### config.mk
export PLATFORM = ihp-sg13g2
export DESIGN_NAME = cp0_irq_timer
export DESIGN_NICKNAME = d
export VERILOG_FILES = /design/src/rtl/cp0_pkg.sv /design/src/rtl/cp0_timer.sv /design/src/rtl/cp0_irq_timer.sv
export SDC_FILE = /design/constraint.sdc
export NUM_CORES = 1
export LEC_CHECK = 0
export BUFFER_PORTS_ARGS = -buffer_cell sg13g2_buf_2
export CAP_MARGIN = 40
export CORE_AREA = 20 20 220 223
export DETAILED_ROUTE_END_ITERATION = 10
export DIE_AREA = 0 0 240 243
export PLACE_DENSITY_LB_ADDON = 0.2
export SLEW_MARGIN = 25
export SYNTH_ARGS = -nofsm -noshare
export SYNTH_HDL_FRONTEND = slang
export SYNTH_SLANG_ARGS = --single-unit
### constraint.sdc
create_clock -name clk -period 1.75 [get_ports clk]
set_input_delay 0.175 -clock clk [delete_from_list [all_inputs] [get_ports clk]]
set_output_delay 0.175 -clock clk [all_outputs]
set_load 0.02 [all_outputs]
### src/rtl/cp0_pkg.sv
// cp0_pkg
//   Shared definitions for the CP0 coprocessor slice of the pipelined MIPS core:
//   register addresses, exception codes and the bit positions of the SR and
//   Cause fields, plus helpers that assemble the architectural read views of
//   SR and Cause from their individual field registers.
package cp0_pkg;

  // CP0 register numbers used by mtc0/mfc0.
  localparam logic [4:0] CP0_COUNT   = 5'd9;
  localparam logic [4:0] CP0_COMPARE = 5'd11;
  localparam logic [4:0] CP0_SR      = 5'd12;
  localparam logic [4:0] CP0_CAUSE   = 5'd13;
  localparam logic [4:0] CP0_EPC     = 5'd14;
  localparam logic [4:0] CP0_PRID    = 5'd15;

  // Exception codes; EXC_INT doubles as "no synchronous exception".
  typedef enum logic [4:0] {
    EXC_INT  = 5'd0,
    EXC_ADEL = 5'd4,
    EXC_ADES = 5'd5,
    EXC_RI   = 5'd10,
    EXC_OV   = 5'd12
  } exc_code_e;

  // SR field positions.
  localparam int SR_IE_BIT  = 0;
  localparam int SR_EXL_BIT = 1;
  localparam int SR_IM_LSB  = 8;
  localparam int IM_W       = 8;

  // Cause field positions.
  localparam int CAUSE_EXC_LSB = 2;
  localparam int EXCCODE_W     = 5;
  localparam int CAUSE_IP_LSB  = 8;
  localparam int IP_W          = 8;
  localparam int CAUSE_DC_BIT  = 27;
  localparam int CAUSE_BD_BIT  = 31;

  // Hardware interrupt lines occupy IP/IM[15:10], software bits IP/IM[9:8].
  localparam int HWIP_LSB = 10;
  localparam int HWIP_W   = 6;
  localparam int SWIP_W   = 2;

  // Architectural SR view: only IM, EXL and IE exist, everything else reads 0.
  function automatic logic [31:0] pack_sr(input logic [IM_W-1:0] im,
                                          input logic exl,
                                          input logic ie);
    logic [31:0] v;
    v = '0;
    v[SR_IM_LSB +: IM_W] = im;
    v[SR_EXL_BIT]        = exl;
    v[SR_IE_BIT]         = ie;
    return v;
  endfunction

  // Architectural Cause view assembled from its field registers.
  function automatic logic [31:0] pack_cause(input logic bd,
                                             input logic dc,
                                             input logic [IP_W-1:0] ip,
                                             input logic [EXCCODE_W-1:0] exc);
    logic [31:0] v;
    v = '0;
    v[CAUSE_BD_BIT]                 = bd;
    v[CAUSE_DC_BIT]                 = dc;
    v[CAUSE_IP_LSB +: IP_W]         = ip;
    v[CAUSE_EXC_LSB +: EXCCODE_W]   = exc;
    return v;
  endfunction

endpackage

### src/rtl/cp0_timer.sv
// cp0_timer
//   Count/Compare timer of CP0. Count free-runs unless DC is set, Compare is a
//   plain register, and TI is a sticky flag raised when Count meets Compare and
//   dropped only by a write to Compare.
// Ports
//   clk         in  1        clock, rising edge
//   reset       in  1        synchronous, active-high
//   count_we    in  1        qualified mtc0 write to Count
//   compare_we  in  1        qualified mtc0 write to Compare
//   wdata       in  32       mtc0 write data
//   dc          in  1        Cause.DC, freezes Count when set
//   count       out COUNT_W  current Count register
//   compare     out COUNT_W  current Compare register
//   ti          out 1        timer interrupt flag
module cp0_timer #(
  parameter bit TIMER_EN = 1'b1,
  parameter int COUNT_W  = 32
) (
  input  logic               clk,
  input  logic               reset,
  input  logic               count_we,
  input  logic               compare_we,
  input  logic [31:0]        wdata,
  input  logic               dc,
  output logic [COUNT_W-1:0] count,
  output logic [COUNT_W-1:0] compare,
  output logic               ti
);

  generate
    if (TIMER_EN) begin : g_timer
      logic [COUNT_W-1:0] count_q;
      logic [COUNT_W-1:0] compare_q;
      logic               ti_q;
      logic [COUNT_W-1:0] wval;

      assign wval = wdata[COUNT_W-1:0];

      // A Compare write normally clears TI, but if the new value already
      // equals Count the match is reported on the very next cycle instead of
      // waiting for Count to come round again.
      always_ff @(posedge clk) begin
        if (reset) begin
          count_q   <= '0;
          compare_q <= '1;
          ti_q      <= 1'b0;
        end else begin
          if (count_we) begin
            count_q <= wval;
          end else if (!dc) begin
            count_q <= count_q + 1'b1;
          end

          if (compare_we) begin
            compare_q <= wval;
            ti_q      <= (wval == count_q);
          end else if (count_q == compare_q) begin
            ti_q <= 1'b1;
          end
        end
      end

      assign count   = count_q;
      assign compare = compare_q;
      assign ti      = ti_q;
    end else begin : g_no_timer
      assign count   = '0;
      assign compare = '0;
      assign ti      = 1'b0;
    end
  endgenerate

endmodule

### src/rtl/cp0_irq_timer.sv
// cp0_irq_timer
//   CP0 beside the M stage: SR, Cause, EPC, Count, Compare and PRId. Merges the
//   external interrupt lines, the two software interrupt bits and the timer
//   interrupt, and raises req in the same cycle so the pipeline can flush and
//   redirect to the handler.
// Ports
//   clk       in  1        clock, rising edge
//   reset     in  1        synchronous, active-high
//   en        in  1        mtc0 write strobe
//   cp0_addr  in  5        register select for read and write
//   cp0_in    in  32       mtc0 write data
//   vpc       in  32       PC of the M-stage instruction
//   bd_in     in  1        M-stage instruction sits in a branch delay slot
//   exc_code  in  5        synchronous exception code, EXC_INT = none
//   hw_int    in  N_HWINT  level-sensitive external interrupt lines
//   exl_clr   in  1        eret in M stage
//   cp0_out   out 32       combinational read data
//   epc_out   out 32       current EPC
//   req       out 1        combinational exception/interrupt request
module cp0_irq_timer
  import cp0_pkg::*;
#(
  parameter int          N_HWINT    = 6,
  parameter bit          TIMER_EN   = 1'b1,
  parameter int          TIMER_LINE = 5,
  parameter int          COUNT_W    = 32,
  parameter logic [31:0] PRID       = 32'h0000_0700
) (
  input  logic               clk,
  input  logic               reset,
  input  logic               en,
  input  logic [4:0]         cp0_addr,
  input  logic [31:0]        cp0_in,
  input  logic [31:0]        vpc,
  input  logic               bd_in,
  input  logic [4:0]         exc_code,
  input  logic [N_HWINT-1:0] hw_int,
  input  logic               exl_clr,
  output logic [31:0]        cp0_out,
  output logic [31:0]        epc_out,
  output logic               req
);

  // SR fields
  logic [IM_W-1:0]      im;
  logic                 exl;
  logic                 ie;

  // Cause fields
  logic                 bd;
  logic                 dc;
  logic [HWIP_W-1:0]    ip_hw;
  logic [SWIP_W-1:0]    ip_sw;
  logic [EXCCODE_W-1:0] exc_q;

  logic [31:0]          epc;

  // Timer view
  logic [COUNT_W-1:0]   count;
  logic [COUNT_W-1:0]   compare;
  logic                 ti;

  logic [HWIP_W-1:0]    hw_pad;
  logic [IP_W-1:0]      ip_eff;
  logic                 int_pend;
  logic                 exc_pend;
  logic                 wr_ok;
  logic                 sr_we;
  logic                 cause_we;
  logic                 epc_we;
  logic                 count_we;
  logic                 compare_we;

  // Hardware lines padded to six bits, with the timer folded onto its line.
  always_comb begin
    hw_pad                = '0;
    hw_pad[N_HWINT-1:0]   = hw_int;
    hw_pad[TIMER_LINE]    = hw_pad[TIMER_LINE] | ti;
  end

  // The request uses the live pending bits, not the lagged Cause.IP copy,
  // so an interrupt is taken in the same cycle its line rises.
  assign ip_eff   = {hw_pad, ip_sw};
  assign int_pend = ie && |(ip_eff & im);
  assign exc_pend = (exc_code != EXC_INT);
  assign req      = !exl && (int_pend || exc_pend);

  // An exception or interrupt squashes any mtc0 issued in the same cycle.
  assign wr_ok      = en && !req;
  assign sr_we      = wr_ok && (cp0_addr == CP0_SR);
  assign cause_we   = wr_ok && (cp0_addr == CP0_CAUSE);
  assign epc_we     = wr_ok && (cp0_addr == CP0_EPC);
  assign count_we   = wr_ok && (cp0_addr == CP0_COUNT);
  assign compare_we = wr_ok && (cp0_addr == CP0_COMPARE);

  cp0_timer #(
    .TIMER_EN (TIMER_EN),
    .COUNT_W  (COUNT_W)
  ) u_timer (
    .clk        (clk),
    .reset      (reset),
    .count_we   (count_we),
    .compare_we (compare_we),
    .wdata      (cp0_in),
    .dc         (dc),
    .count      (count),
    .compare    (compare),
    .ti         (ti)
  );

  // SR, Cause and EPC. Cause.IP[15:10] is a one-cycle-late snapshot of the
  // hardware lines and is never software-writable. Exception entry takes
  // precedence over mtc0; an eret clearing EXL overrides the EXL bit of a
  // simultaneous SR write while IM and IE still take the written values.
  always_ff @(posedge clk) begin
    if (reset) begin
      im    <= '0;
      exl   <= 1'b0;
      ie    <= 1'b0;
      bd    <= 1'b0;
      dc    <= 1'b0;
      ip_hw <= '0;
      ip_sw <= '0;
      exc_q <= EXC_INT;
      epc   <= '0;
    end else begin
      ip_hw <= hw_pad;

      if (req) begin
        epc   <= bd_in ? (vpc - 32'd4) : vpc;
        bd    <= bd_in;
        exl   <= 1'b1;
        exc_q <= int_pend ? EXC_INT : exc_code;
      end else begin
        if (sr_we) begin
          im  <= cp0_in[SR_IM_LSB +: IM_W];
          exl <= cp0_in[SR_EXL_BIT];
          ie  <= cp0_in[SR_IE_BIT];
        end

        if (exl_clr && exl) begin
          exl <= 1'b0;
        end

        if (cause_we) begin
          dc    <= cp0_in[CAUSE_DC_BIT];
          ip_sw <= cp0_in[CAUSE_IP_LSB +: SWIP_W];
        end

        if (epc_we) begin
          epc <= cp0_in;
        end
      end
    end
  end

  // Read mux returns register contents only, so a same-cycle write is not
  // visible until the following cycle.
  always_comb begin
    cp0_out = '0;
    case (cp0_addr)
      CP0_COUNT:   cp0_out = 32'(count);
      CP0_COMPARE: cp0_out = 32'(compare);
      CP0_SR:      cp0_out = pack_sr(im, exl, ie);
      CP0_CAUSE:   cp0_out = pack_cause(bd, dc, {ip_hw, ip_sw}, exc_q);
      CP0_EPC:     cp0_out = epc;
      CP0_PRID:    cp0_out = PRID;
      default:     cp0_out = '0;
    endcase
  end

  assign epc_out = epc;

endmodule

== Word-level counts from Yosys, hierarchy flattened ==
Index checks and enable logic that the tools add are counted.
Storage, ports and cells
  flip-flop bits (word level): 122
  output and inout bits: 65
Cells by class
  eq/ne operators: 9
  add/sub/neg operators: 2
  reductions and logical operators: 19
  bitwise gates (word level): 3
  mux-type cells: 12
Operator list (number)
  $pmux W32 S6: 1
  $mux W32: 5
  $eq A32 B32 Y1: 2
  $add A32 B1 Y32 const B: 1
  $sub A32 B3 Y32 const B: 1
  $eq A5 B4 Y1 const B: 6
  $logic_and A1 B1 Y1: 9
  $and A8 B8 Y8: 1
  $reduce_or A8 Y1: 1
  $mux W1: 5
  $mux W5: 1
  $reduce_bool A5 Y1: 1
  $reduce_and A2 Y1: 2
  $reduce_bool A2 Y1: 2
  $reduce_bool A3 Y1: 1
  $logic_not A1 Y1: 2
  $ne A2 B1 Y1 const B: 1
  $logic_or A1 B1 Y1: 1
  $not A1 Y1: 1
  $or A1 B1 Y1: 1

== Depth between registers and ports, before layout ==
Gate-level depths: netlist of run 1.
  depth in word-level cells: 12
  gate-level depth with buffers: 10
  mapped depth without buffers: 8

== Cells and area by module ==
Synthesis of run 1 repeated with hierarchy kept, for this count alone.
Second synthesis, totals
  cells, all modules: 1003
  area, all modules: 15421.1 µm²
Modules (own cells, without submodules)
  cp0_irq_timer: cells an instance 517, area each 7800.6 µm², times used 1, seq. area each 2792.4 µm²
  cp0_timer: cells an instance 486, area each 7620.5 µm², times used 1, seq. area each 3184.3 µm²

== Worst setup path before layout of run 1 ==
OpenSTA, ideal clock, no wires.
  path type: reg2reg
  start: register u_timer.g_timer.count_q[10] (netlist: u_timer.count[10])
  end: register u_timer.g_timer.count_q[28] (netlist: u_timer.count[28])
  stages on the path, launching flop included: 9
  path slack: 0.451 ns
  arrival: 1.171 ns
  required time: 1.622 ns
  period minus slack after synthesis: 1.299 ns
  cell sequence: dfrbpq_1 buf_4 nand4_1 or4_1 buf_4 nor3_2 and4_1 xnor2_1 a21oi_1
Between the ends
  cells in the longest elaborated chain, start to end: 3
RTL lines
  from (decl): RTL line cp0_timer.sv:32  | logic [COUNT_W-1:0] count_q;
  from (signal assigned): RTL line cp0_timer.sv:49  | count_q <= wval;
  from (signal assigned): RTL line cp0_timer.sv:51  | count_q <= count_q + 1'b1;
  $add A32 B1 Y32: RTL line cp0_timer.sv:51
  $mux W32: RTL line cp0_timer.sv:50  | end else if (!dc) begin
  $mux W32: RTL line cp0_timer.sv:48  | if (count_we) begin
Every way passes these cells. The select of a mux whose other input is x is not followed.
A chain may end at the register's enable or synchronous reset.

== Worst setup path in the final report of run 1 ==
  start: input hw_int[5]
  end: output req
Between the ends
  cells in the longest elaborated chain, start to end: 6
RTL lines
  from (decl): RTL line cp0_irq_timer.sv:37  | input logic [N_HWINT-1:0] hw_int,
  $or A1 B1 Y1: RTL line cp0_irq_timer.sv:78  | hw_pad[TIMER_LINE] = hw_pad[TIMER_LINE] | ti;
  $and A8 B8 Y8: RTL line cp0_irq_timer.sv:84  | assign int_pend = ie && |(ip_eff & im);
  $reduce_or A8 Y1: RTL line cp0_irq_timer.sv:84
  $logic_and A1 B1 Y1: RTL line cp0_irq_timer.sv:84
  $logic_or A1 B1 Y1: RTL line cp0_irq_timer.sv:86  | assign req = !exl && (int_pend || exc_pend);
  $logic_and A1 B1 Y1: RTL line cp0_irq_timer.sv:86
  to (decl): RTL line cp0_irq_timer.sv:41  | output logic req
Every way passes these cells.

==> impl_metrics.py, run 1 <==
metrics = {
    "run_status": {
        "violations": "fanout limit",
        "status": "finished with violations",
    },
    "global_route": {
        "grt_max_degree": 17,
        "overflow": 0,
        "grt_pass1_vias": 8152,
        "grt_pass1_wl_mm": 62.0,
        "antenna_found_initial": 0,
        "track_usage": 0.0960,
    },
    "yosys": {
        "synthTopCellsByArea": "dfrbpq_1 (41%), nand2_1 (6.8%), xnor2_1 (6.2%), xor2_1 (4.8%), o21ai_1 (4.5%)",
        "yosysWarningCount": 1,
        "synth_area_um2": 14600,
        "synth_ff_type": "dfrbpq_1",
        "netlist_instances": 992,
        "yosysSeqAreaShare": 0.409,
        "synthDistinctLibCells": 32,
        "yosys_register_bits": 122,
        "synth_area_leader_cell": "dfrbpq_1",
        "syn_avg_cell_area_um2": 14.7,
        "synth_top_area_share": 0.409,
    },
    "worst_setup_path": {
        "critPathTopFamily": "buffers and inverters",
        "critPathBufInv": 7,
        "cp_data_required_time_ns": 1.57,
        "cp_num_cells": 10,
        "max_stage_delay_ns": 0.36,
        "crit_slowest_cell": "dlygate4sd3_1",
        "cp_max_fo": 8,
        "reg2reg_from": "u_timer.ti",
        "cp-start-kind": "primary input",
        "timing.rr.end": "u_timer.compare[12]",
        "cp-end-kind": "primary output",
        "cp.arrival_ns": 1.54,
        "reg2reg_slack_ns": 0.09,
        "worst-r2r-cell-count": 10,
        "crit_type": "in2out",
        "crit_chain": "dlygate4sd3_1 > buf_2 > o21ai_1 > and4_1 > a21o_1 > inv_4 > buf_8 > buf_4 > buf_4 > buf_2",
    },
    "clock_network": {
        "cts_tree": "built",
        "cts_buffers": 49,
        "cts-root-buf": "buf_8",
        "clkTransAtPathRegs_ns": 0.02,
        "cts_max_level": 5,
        "cts_sinks": 122,
        "clk_path_buf_depth": 3,
        "clock_latency_ns": 0.37,
    },
    "die": {
        "core_area_um2": 39200,
        "die_h_um": 243,
        "die-area_um2": 58300,
        "initial_core_util": 0.373,
        "die_w_um": 240,
        "core.rowCount": 52,
        "io_pins": 150,
        "taps": 0,
    },
    "power_and_ir_drop": {
        "p_per_area_nw_per_um2": 450,
        "p_leak_nw": 1370,
        "switching_power_mw": 1.65,
        "share_comb_of_total_power": 0.086,
        "p_total_mw": 8.47,
        "peakVddDrop_mv": 6.58,
        "switching_share": 0.195,
        "sequentialPowerShare": 0.459,
        "power.internal_mw": 6.81,
        "pwr-share-clk": 0.455,
    },
    "placed_design": {
        "portBuffers": 149,
        "post-dp-hpwl_mm": 34.8,
        "dp.cells": 1277,
        "post-place-ws_ns": 0.199,
        "routabilityCongestion": 0.544,
    },
    "worst_hold_path": {
        "hold_start": "exc_code[0]",
        "min_to": "exc_q[0]",
        "whs_path_depth": 3,
        "worstHoldPathType": "in2reg",
    },
    "routing": {
        "drc": 0,
        "drtIter0Drc": 439,
        "wl_metal2_mm": 21.1,
        "firstDrtPassIters": 5,
        "postRouteAntennaNets": 0,
        "drt-wirelength-per-cell_um": 31.6,
        "metal4_length_mm": 1.46,
        "routed_wirelength_mm": 42.7,
        "wl_metal3_mm": 20.0,
        "via_per_inst": 5.97,
        "dr_total_vias": 8062,
    },
    "timing": {
        "timing.fmax_ghz": 0.584,
        "final_hold_viol_count": 0,
        "maxSlewHeadroom": 0.868,
        "slew_viol_final": 0,
        "grt_setup_unrepaired": "true",
        "fin_crit_ns": 1.71,
        "fin_hold_ws_ns": 0.0274,
        "min_period_over_period": 0.978,
        "drv_fanout": 1,
        "tightestPinTransition_ns": 0.330,
        "setup_violations": 0,
        "timing.final.ws_setup_ns": 0.0389,
        "final.setup_skew_ns": 0.00605,
    },
    "finish": {
        "nets": 1431,
        "fin_cells": 1350,
        "final_util": 0.479,
        "syn_to_final_growth_pct": 28.7,
        "fillCellCount": 2413,
        "layout-drive-gt1-share": 0.175,
        "diodes": 0,
    },
    "job": {
        "cap_violations": 0,
    },
}
cell type report:
type	count	area (um^2)	share of cell area
Clock buffer	49	1500	0.0799
Clock inverter	6	32.7	0.00174
Inverter	16	92.5	0.00492
Multi-Input combinational cell	750	7700	0.409
Sequential cell	122	5980	0.318
Tie cell	122	885	0.0470
Timing Repair Buffer	285	2630	0.140
through the flow:
| step | TNS (ns) | cell area, um^2 |
|---|---|---|
| final | 0 | 18800 |
| after global routing | -0.0232 | 18800 |
| after CTS | 0 | 18800 |
| after detailed placement | 0 | 17000 |
| after global placement | 0 | 17000 |
| after floorplan | 0 | 15500 |
layer usage:
metal	part of all wire	global-route usage	up-vias
Metal2	0.49	0.229	3717
Metal5	0.0028	0	-
Metal4	0.034	0.00143	10
Metal1	-	-	4111
Metal3	0.47	0.161	224
worst max path at each step:
| stage | from | slack, ns | endpoint |
|---|---|---|---|
| floorplan | u_timer.count[10] | 0.45 | u_timer.count[28] |
| global placement | exc_code[2] | 0.20 | u_timer.count[31] |
| detailed placement | exc_code[2] | 0.20 | u_timer.count[31] |
| CTS | ip_sw[1] | 0.003 | req |
| global route | hw_int[5] | -0.01 | req |
| finish | hw_int[5] | 0.04 | req |
synth_stat cells, types with 5 or more instances:
library cell and instances:
a21oi_1 57, a221oi_1 5, a22oi_1 54, and2_1 8, buf_1 68, buf_2 27
buf_4 8, dfrbpq_1 122, inv_1 15, mux2_1 30, nand2_1 136, nand2b_1 18
nand3_1 52, nand3b_1 6, nand4_1 22, nor2_1 77, nor2b_1 18, nor3_1 36
nor3_2 7, nor4_1 17, nor4_2 5, o21ai_1 73, xnor2_1 62, xor2_1 48
what timing repair did:
item / 4_1_cts / 5_1_grt
resized for setup: 3 / 5
setup buffers: 1 / 1
endpoints found under the hold margin: 16 / 0
pin swaps: 1 / 3
hold buffers: 16 / 0
setup endpoints to repair: 1 / 1
tightest hold or removal path, stage by stage:
cell and delay (ns):
buf_2 0.08, a22oi_1 0.07, nor2_1 0.04
cells by family (layout without fill, tap and decap cells):
| family | after synthesis | in the layout | synth area share |
|---|---|---|---|
| and+or+nand+nor | 419 | 419 | 0.252 |
| other | 1 | 122 | 0.000496 |
| buffers and inverters | 119 | 356 | 0.0645 |
| AOI/OAI and AO/OA | 191 | 191 | 0.127 |
| DFF | 122 | 122 | 0.409 |
| muxes | 30 | 30 | 0.0372 |
| xor gates and xnor gates | 110 | 110 | 0.109 |
cell usage in the layout (no fill, tap or decap), types with 3 or more instances in the layout:
cell type	Yosys	final
a21oi_1	57	57
a221oi_1	5	5
a22oi_1	54	54
and2_1	8	8
and3_1	4	4
and4_1	4	4
buf_1	68	98
buf_16	0	16
buf_2	27	162
buf_4	8	3
buf_8	0	39
dfrbpq_1	122	121
dlygate4sd3_1	0	16
inv_1	15	21
mux2_1	30	30
nand2_1	136	136
nand2b_1	18	18
nand3_1	52	52
nand3b_1	6	6
nand4_1	22	22
nor2_1	77	76
nor2b_1	18	18
nor3_1	36	36
nor3_2	7	7
nor4_1	17	17
nor4_2	5	5
o21ai_1	73	73
or4_1	4	4
tiehi	1	122
xnor2_1	62	62
xor2_1	48	48
power groups by stage:
stage                     clock network, mW  registers [mW]  logic (mW)
after floorplan                           0            3.91       0.350
after global placement                    0            3.91       0.692
after detailed placement                  0            3.91       0.694
after CTS                              3.86            3.89       0.724
after global routing                   4.01            3.89       0.798
final                                  3.85            3.89       0.732
flip-flops by register name (all words and copies together) (netlist names):
register         cells
epc_out             32
u_timer.compare     32
u_timer.count       32
im                   8
ip_hw                6
exc_q                5
ip_sw                2
bd                   1
dc                   1
exl                  1
ie                   1
u_timer.ti           1
Power figures use the tool's default switching activity.
==> run 2: changes to the inputs <==
Settings changed: CORE_AREA 20 20 220 223 to 18 18 218 221, DIE_AREA 0 0 240 243 to 0 0 236 239.
==> impl_metrics.py, run 2 (synthesized netlist as in run 1, its figures left out) <==
metrics = {
    "run_status": {
        "status": "finished with violations",
        "violations": "fanout limit",
    },
    "timing": {
        "fin_crit_ns": 1.66,
        "min_period_over_period": 0.947,
        "final.setup_skew_ns": 0.00690,
        "tightestPinTransition_ns": 0.387,
        "fin_setup_tns_ns": 0,
        "timing.fmax_ghz": 0.603,
        "setup_violations": 0,
        "maxSlewHeadroom": 0.846,
        "slew_viol_final": 0,
        "final_hold_viol_count": 0,
        "grt_setup_unrepaired": "false",
        "timing.final.ws_setup_ns": 0.0927,
        "drv_fanout": 1,
    },
    "placed_design": {
        "post-dp-hpwl_mm": 34.4,
        "routabilityCongestion": 0.530,
        "portBuffers": 149,
        "post-place-ws_ns": 0.0859,
    },
    "worst_setup_path": {
        "cp-start-kind": "primary input",
        "cp-end-kind": "primary output",
        "cp_data_required_time_ns": 1.57,
        "reg2reg_slack_ns": 0.20,
        "crit_type": "in2out",
        "cp.arrival_ns": 1.48,
        "critPathLaunch": "exc_code[3]",
        "worst-r2r-cell-count": 8,
        "cp_max_fo": 8,
        "timing.rr.end": "u_timer.compare[23]",
        "reg2reg_from": "ip_sw[1]",
    },
    "finish": {
        "nets": 1438,
        "diodes": 0,
        "syn_to_final_growth_pct": 29.0,
        "layout_commonest_cell": "buf_2",
        "layout-drive-gt1-share": 0.175,
        "most-common-layout-cells": "buf_2 (165), nand2_1 (136), tiehi (122)",
    },
    "power_and_ir_drop": {
        "share_comb_of_total_power": 0.087,
        "power.internal_mw": 6.81,
        "switching_share": 0.194,
        "p_total_mw": 8.46,
        "p_leak_nw": 1420,
        "peakVddDrop_mv": 8.50,
        "pwr-share-clk": 0.453,
        "sequentialPowerShare": 0.460,
        "p_per_area_nw_per_um2": 449,
        "switching_power_mw": 1.64,
    },
    "clock_network": {
        "cts_max_level": 5,
        "clkTransAtPathRegs_ns": 0.02,
        "cts_tree": "built",
        "cts_sinks": 122,
        "clk_path_buf_depth": 3,
        "cts_buffers": 49,
        "cts-root-buf": "buf_8",
        "clock_latency_ns": 0.37,
    },
    "worst_hold_path": {
        "hold_start": "vpc[31]",
        "worstHoldPathType": "in2reg",
        "whs_path_depth": 3,
        "min_to": "epc_out[31]",
    },
    "routing": {
        "wl_metal3_mm": 20.1,
        "via_per_inst": 5.97,
        "dr_total_vias": 8107,
        "metal4_length_mm": 1.64,
        "firstDrtPassIters": 5,
        "routed_wirelength_mm": 42.7,
        "drtIter0Drc": 582,
        "drt-wirelength-per-cell_um": 31.4,
        "drc": 0,
        "postRouteAntennaNets": 0,
        "routed.top_layer": "Metal5",
        "wl_metal2_mm": 20.8,
    },
    "global_route": {
        "grt_max_degree": 17,
        "grt_pass1_vias": 8292,
        "overflow": 0,
        "grt_pass1_wl_mm": 62.9,
        "track_usage": 0.100,
        "antenna_found_initial": 0,
    },
    "die": {
        "taps": 0,
        "die_h_um": 239,
        "core.rowCount": 53,
        "die_w_um": 236,
        "core_area_um2": 40000,
        "die-area_um2": 56400,
        "initial_core_util": 0.365,
        "io_pins": 150,
    },
    "job": {
        "cap_violations": 0,
    },
}
## run 2: power groups by stage
stage	Sequential (mW)	Clock (mW)	Combinational, mW
3_5_place_dp	3.91	0	0.704
5_1_grt	3.90	4.01	0.807
4_1_cts	3.89	3.86	0.731
2_1_floorplan	3.91	0	0.350
6_report	3.89	3.83	0.736
3_3_place_gp	3.91	0	0.702
## run 2: repair_timing
action,CTS,global route
setup buffers,0,1
hold buffers,17,0
endpoints found under the setup margin,1,1
pin swaps,0,4
gates resized for setup,1,3
endpoints found under the hold margin,21,0
## run 2: area by class of cell
cell class | instances | area [um^2]
sequential | 122 | 5980
inverter | 16 | 88.9
multi-input combinational | 750 | 7690
fill | 2438 | 21100
clock inverter | 6 | 32.7
clock buffer | 49 | 1500
tie | 122 | 885
timing repair buffer | 292 | 2670
## run 2: per-stage QoR
stage,hold WS (ns),std cells,cell area [um^2],util
2_1_floorplan,0.265,1113,15500,-
3_3_place_gp,0.296,1284,17000,0.425
3_5_place_dp,0.303,1284,17000,0.425
4_1_cts,0.00544,1356,18800,0.471
5_1_grt,0.00912,1357,18900,0.471
6_report,0.0273,1357,18900,0.471
## run 2: layer usage
metal | vias up | global-route usage
Metal5 | - | 0
Metal4 | 13 | 0.00227
Metal3 | 246 | 0.171
Metal2 | 3738 | 0.233
Metal1 | 4110 | -
## run 2: critical path: stages
cell           delay, ns
dlygate4sd3_1       0.36
buf_2               0.09
inv_1               0.05
and2_1              0.07
a21o_1              0.11
a21o_1              0.12
inv_2               0.06
buf_4               0.12
buf_4               0.11
buf_4               0.11
buf_2               0.10
## run 2: how the worst max path moves through the flow
stage               slack, ns  cells past startpoint                  end
global placement         0.12                     10  u_timer.compare[18]
CTS                    0.0004                      8                  req
floorplan                0.45                      8    u_timer.count[28]
finish                   0.09                     11                  req
detailed placement       0.09                      9  u_timer.compare[23]
global route            0.007                      8                  req
==> run 3: changes to the inputs <==
Settings changed: CORE_AREA 18 18 218 221 to 18 18 211 214, DIE_AREA 0 0 236 239 to 0 0 229 232.
==> impl_metrics.py, run 3 (synthesized netlist as in run 1, its figures left out) <==
metrics = {
    "worst_setup_path": {
        "timing.rr.end": "u_timer.count[28]",
        "crit_type": "in2out",
        "cp.arrival_ns": 1.49,
        "reg2reg_slack_ns": 0.20,
        "critPathBufInv": 6,
        "cpMostUsedCell": "buf_2",
        "critPathTopFamily": "buffers and inverters",
        "crit_chain": "dlygate4sd3_1 > buf_2 > nor4_2 > and4_1 > a21o_1 > inv_4 > buf_4 > buf_2 > buf_2",
        "reg2reg_from": "u_timer.count[1]",
        "max_stage_delay_ns": 0.36,
        "cp_data_required_time_ns": 1.57,
        "cp-end-kind": "primary output",
        "worst-r2r-cell-count": 6,
        "crit_slowest_cell": "dlygate4sd3_1",
        "cp_max_fo": 8,
        "cp-start-kind": "primary input",
    },
    "routing": {
        "via_per_inst": 5.97,
        "drt-wirelength-per-cell_um": 31.1,
        "firstDrtPassIters": 5,
        "postRouteAntennaNets": 0,
        "wl_metal3_mm": 19.6,
        "metal4_length_mm": 1.74,
        "dr_total_vias": 8067,
        "drc": 0,
        "routed_wirelength_mm": 42.0,
        "drtIter0Drc": 615,
        "wl_metal2_mm": 20.6,
        "routed.top_layer": "Metal5",
    },
    "timing": {
        "maxSlewHeadroom": 0.853,
        "tightestPinTransition_ns": 0.368,
        "slew_viol_final": 0,
        "grt_setup_unrepaired": "false",
        "drv_fanout": 1,
        "setup_violations": 0,
        "final.setup_skew_ns": 0.0109,
        "fin_setup_tns_ns": 0,
        "timing.final.ws_setup_ns": 0.0888,
        "fin_crit_ns": 1.66,
        "min_period_over_period": 0.949,
        "timing.fmax_ghz": 0.602,
        "final_hold_viol_count": 0,
    },
    "die": {
        "die_h_um": 232,
        "initial_core_util": 0.394,
        "die-area_um2": 53100,
        "io_pins": 150,
        "taps": 0,
        "core_area_um2": 37100,
        "core.rowCount": 51,
        "die_w_um": 229,
    },
    "finish": {
        "nets": 1433,
        "most-common-layout-cells": "buf_2 (160), nand2_1 (136), dfrbpq_1 (122), tiehi (122), buf_1 (102)",
        "final_util": 0.507,
        "layout_commonest_cell": "buf_2",
        "fillCellCount": 2206,
        "layout-drive-gt1-share": 0.170,
        "diodes": 0,
        "syn_to_final_growth_pct": 28.7,
    },
    "power_and_ir_drop": {
        "peakVddDrop_mv": 6.64,
        "p_per_area_nw_per_um2": 449,
        "p_leak_nw": 1240,
        "p_total_mw": 8.45,
    },
    "placed_design": {
        "post-dp-hpwl_mm": 34.0,
        "portBuffers": 149,
        "post-place-ws_ns": 0.0916,
        "routabilityCongestion": 0.536,
    },
    "run_status": {
        "violations": "fanout limit",
        "status": "finished with violations",
    },
    "clock_network": {
        "clock_latency_ns": 0.38,
        "cts_tree": "built",
        "cts-root-buf": "buf_8",
        "clkTransAtPathRegs_ns": 0.02,
        "cts_sinks": 122,
        "cts_max_level": 5,
        "cts_buffers": 49,
        "clk_path_buf_depth": 3,
    },
    "global_route": {
        "antenna_found_initial": 0,
        "grt_pass1_wl_mm": 61.3,
        "grt_pass1_vias": 8068,
        "overflow": 0,
        "track_usage": 0.104,
        "grt_max_degree": 17,
    },
    "worst_hold_path": {
        "whs_path_depth": 3,
        "min_to": "epc_out[28]",
        "hold_start": "vpc[28]",
        "worstHoldPathType": "in2reg",
    },
    "job": {
        "cap_violations": 0,
    },
}
-- run 3: through the flow --
| stage | area, um^2 | cells | hold WS [ns] |
|---|---|---|---|
| floorplan | 15500 | 1113 | 0.265 |
| global placement | 17000 | 1279 | 0.300 |
| detailed placement | 17000 | 1279 | 0.301 |
| CTS | 18800 | 1350 | 0.00799 |
| global route | 18800 | 1352 | 0.00570 |
| finish | 18800 | 1352 | 0.0389 |
-- run 3: worst register-to-register path: cells and delay by family, from the launching register on --
family,cells,stage delay (ns)
simple gates,4,0.97
xor+xnor,1,0.09
compound gates,1,0.07
flops,1,0.29
-- run 3: area by class of cell --
class,instances,area (um^2),share of cell area
Tie cell,122,885,0.0471
Sequential cell,122,5980,0.318
Inverter,16,92.5,0.00492
Multi-Input combinational cell,750,7690,0.409
Timing Repair Buffer,287,2630,0.140
Clock buffer,49,1500,0.0799
Clock inverter,6,32.7,0.00174
-- run 3: report_power, final --
part	internal [mW]	switching (mW)	total (mW)
clock	2.72	1.12	3.84
sequential	3.81	0.0810	3.89
combinational	0.285	0.439	0.725
total	6.81	1.64	8.45
-- run 3: worst max path at each step --
stage | startpoint | endpoint | cells past startpoint
6_report | exc_code[0] | req | 9
5_1_grt | ip_sw[0] | req | 7
4_1_cts | exc_code[0] | req | 9
3_5_place_dp | cp0_addr[2] | im[4] | 8
3_3_place_gp | cp0_addr[2] | cp0_out[1] | 7
2_1_floorplan | u_timer.count[10] | u_timer.count[28] | 8
-- run 3: per-layer routing --
layer	GRT usage	vias to the layer above
Metal4	0.00315	6
Metal1	-	4109
Metal3	0.177	224
Metal2	0.241	3728
Metal5	0	-
-- run 3: timing repair --
item	in CTS	in global routing
setup buffers	0	1
pin swaps	0	1
resized for setup	1	3
endpoints found under the setup margin	1	1
hold buffers	16	1
gates cloned	0	0
hold endpoints to repair	17	1
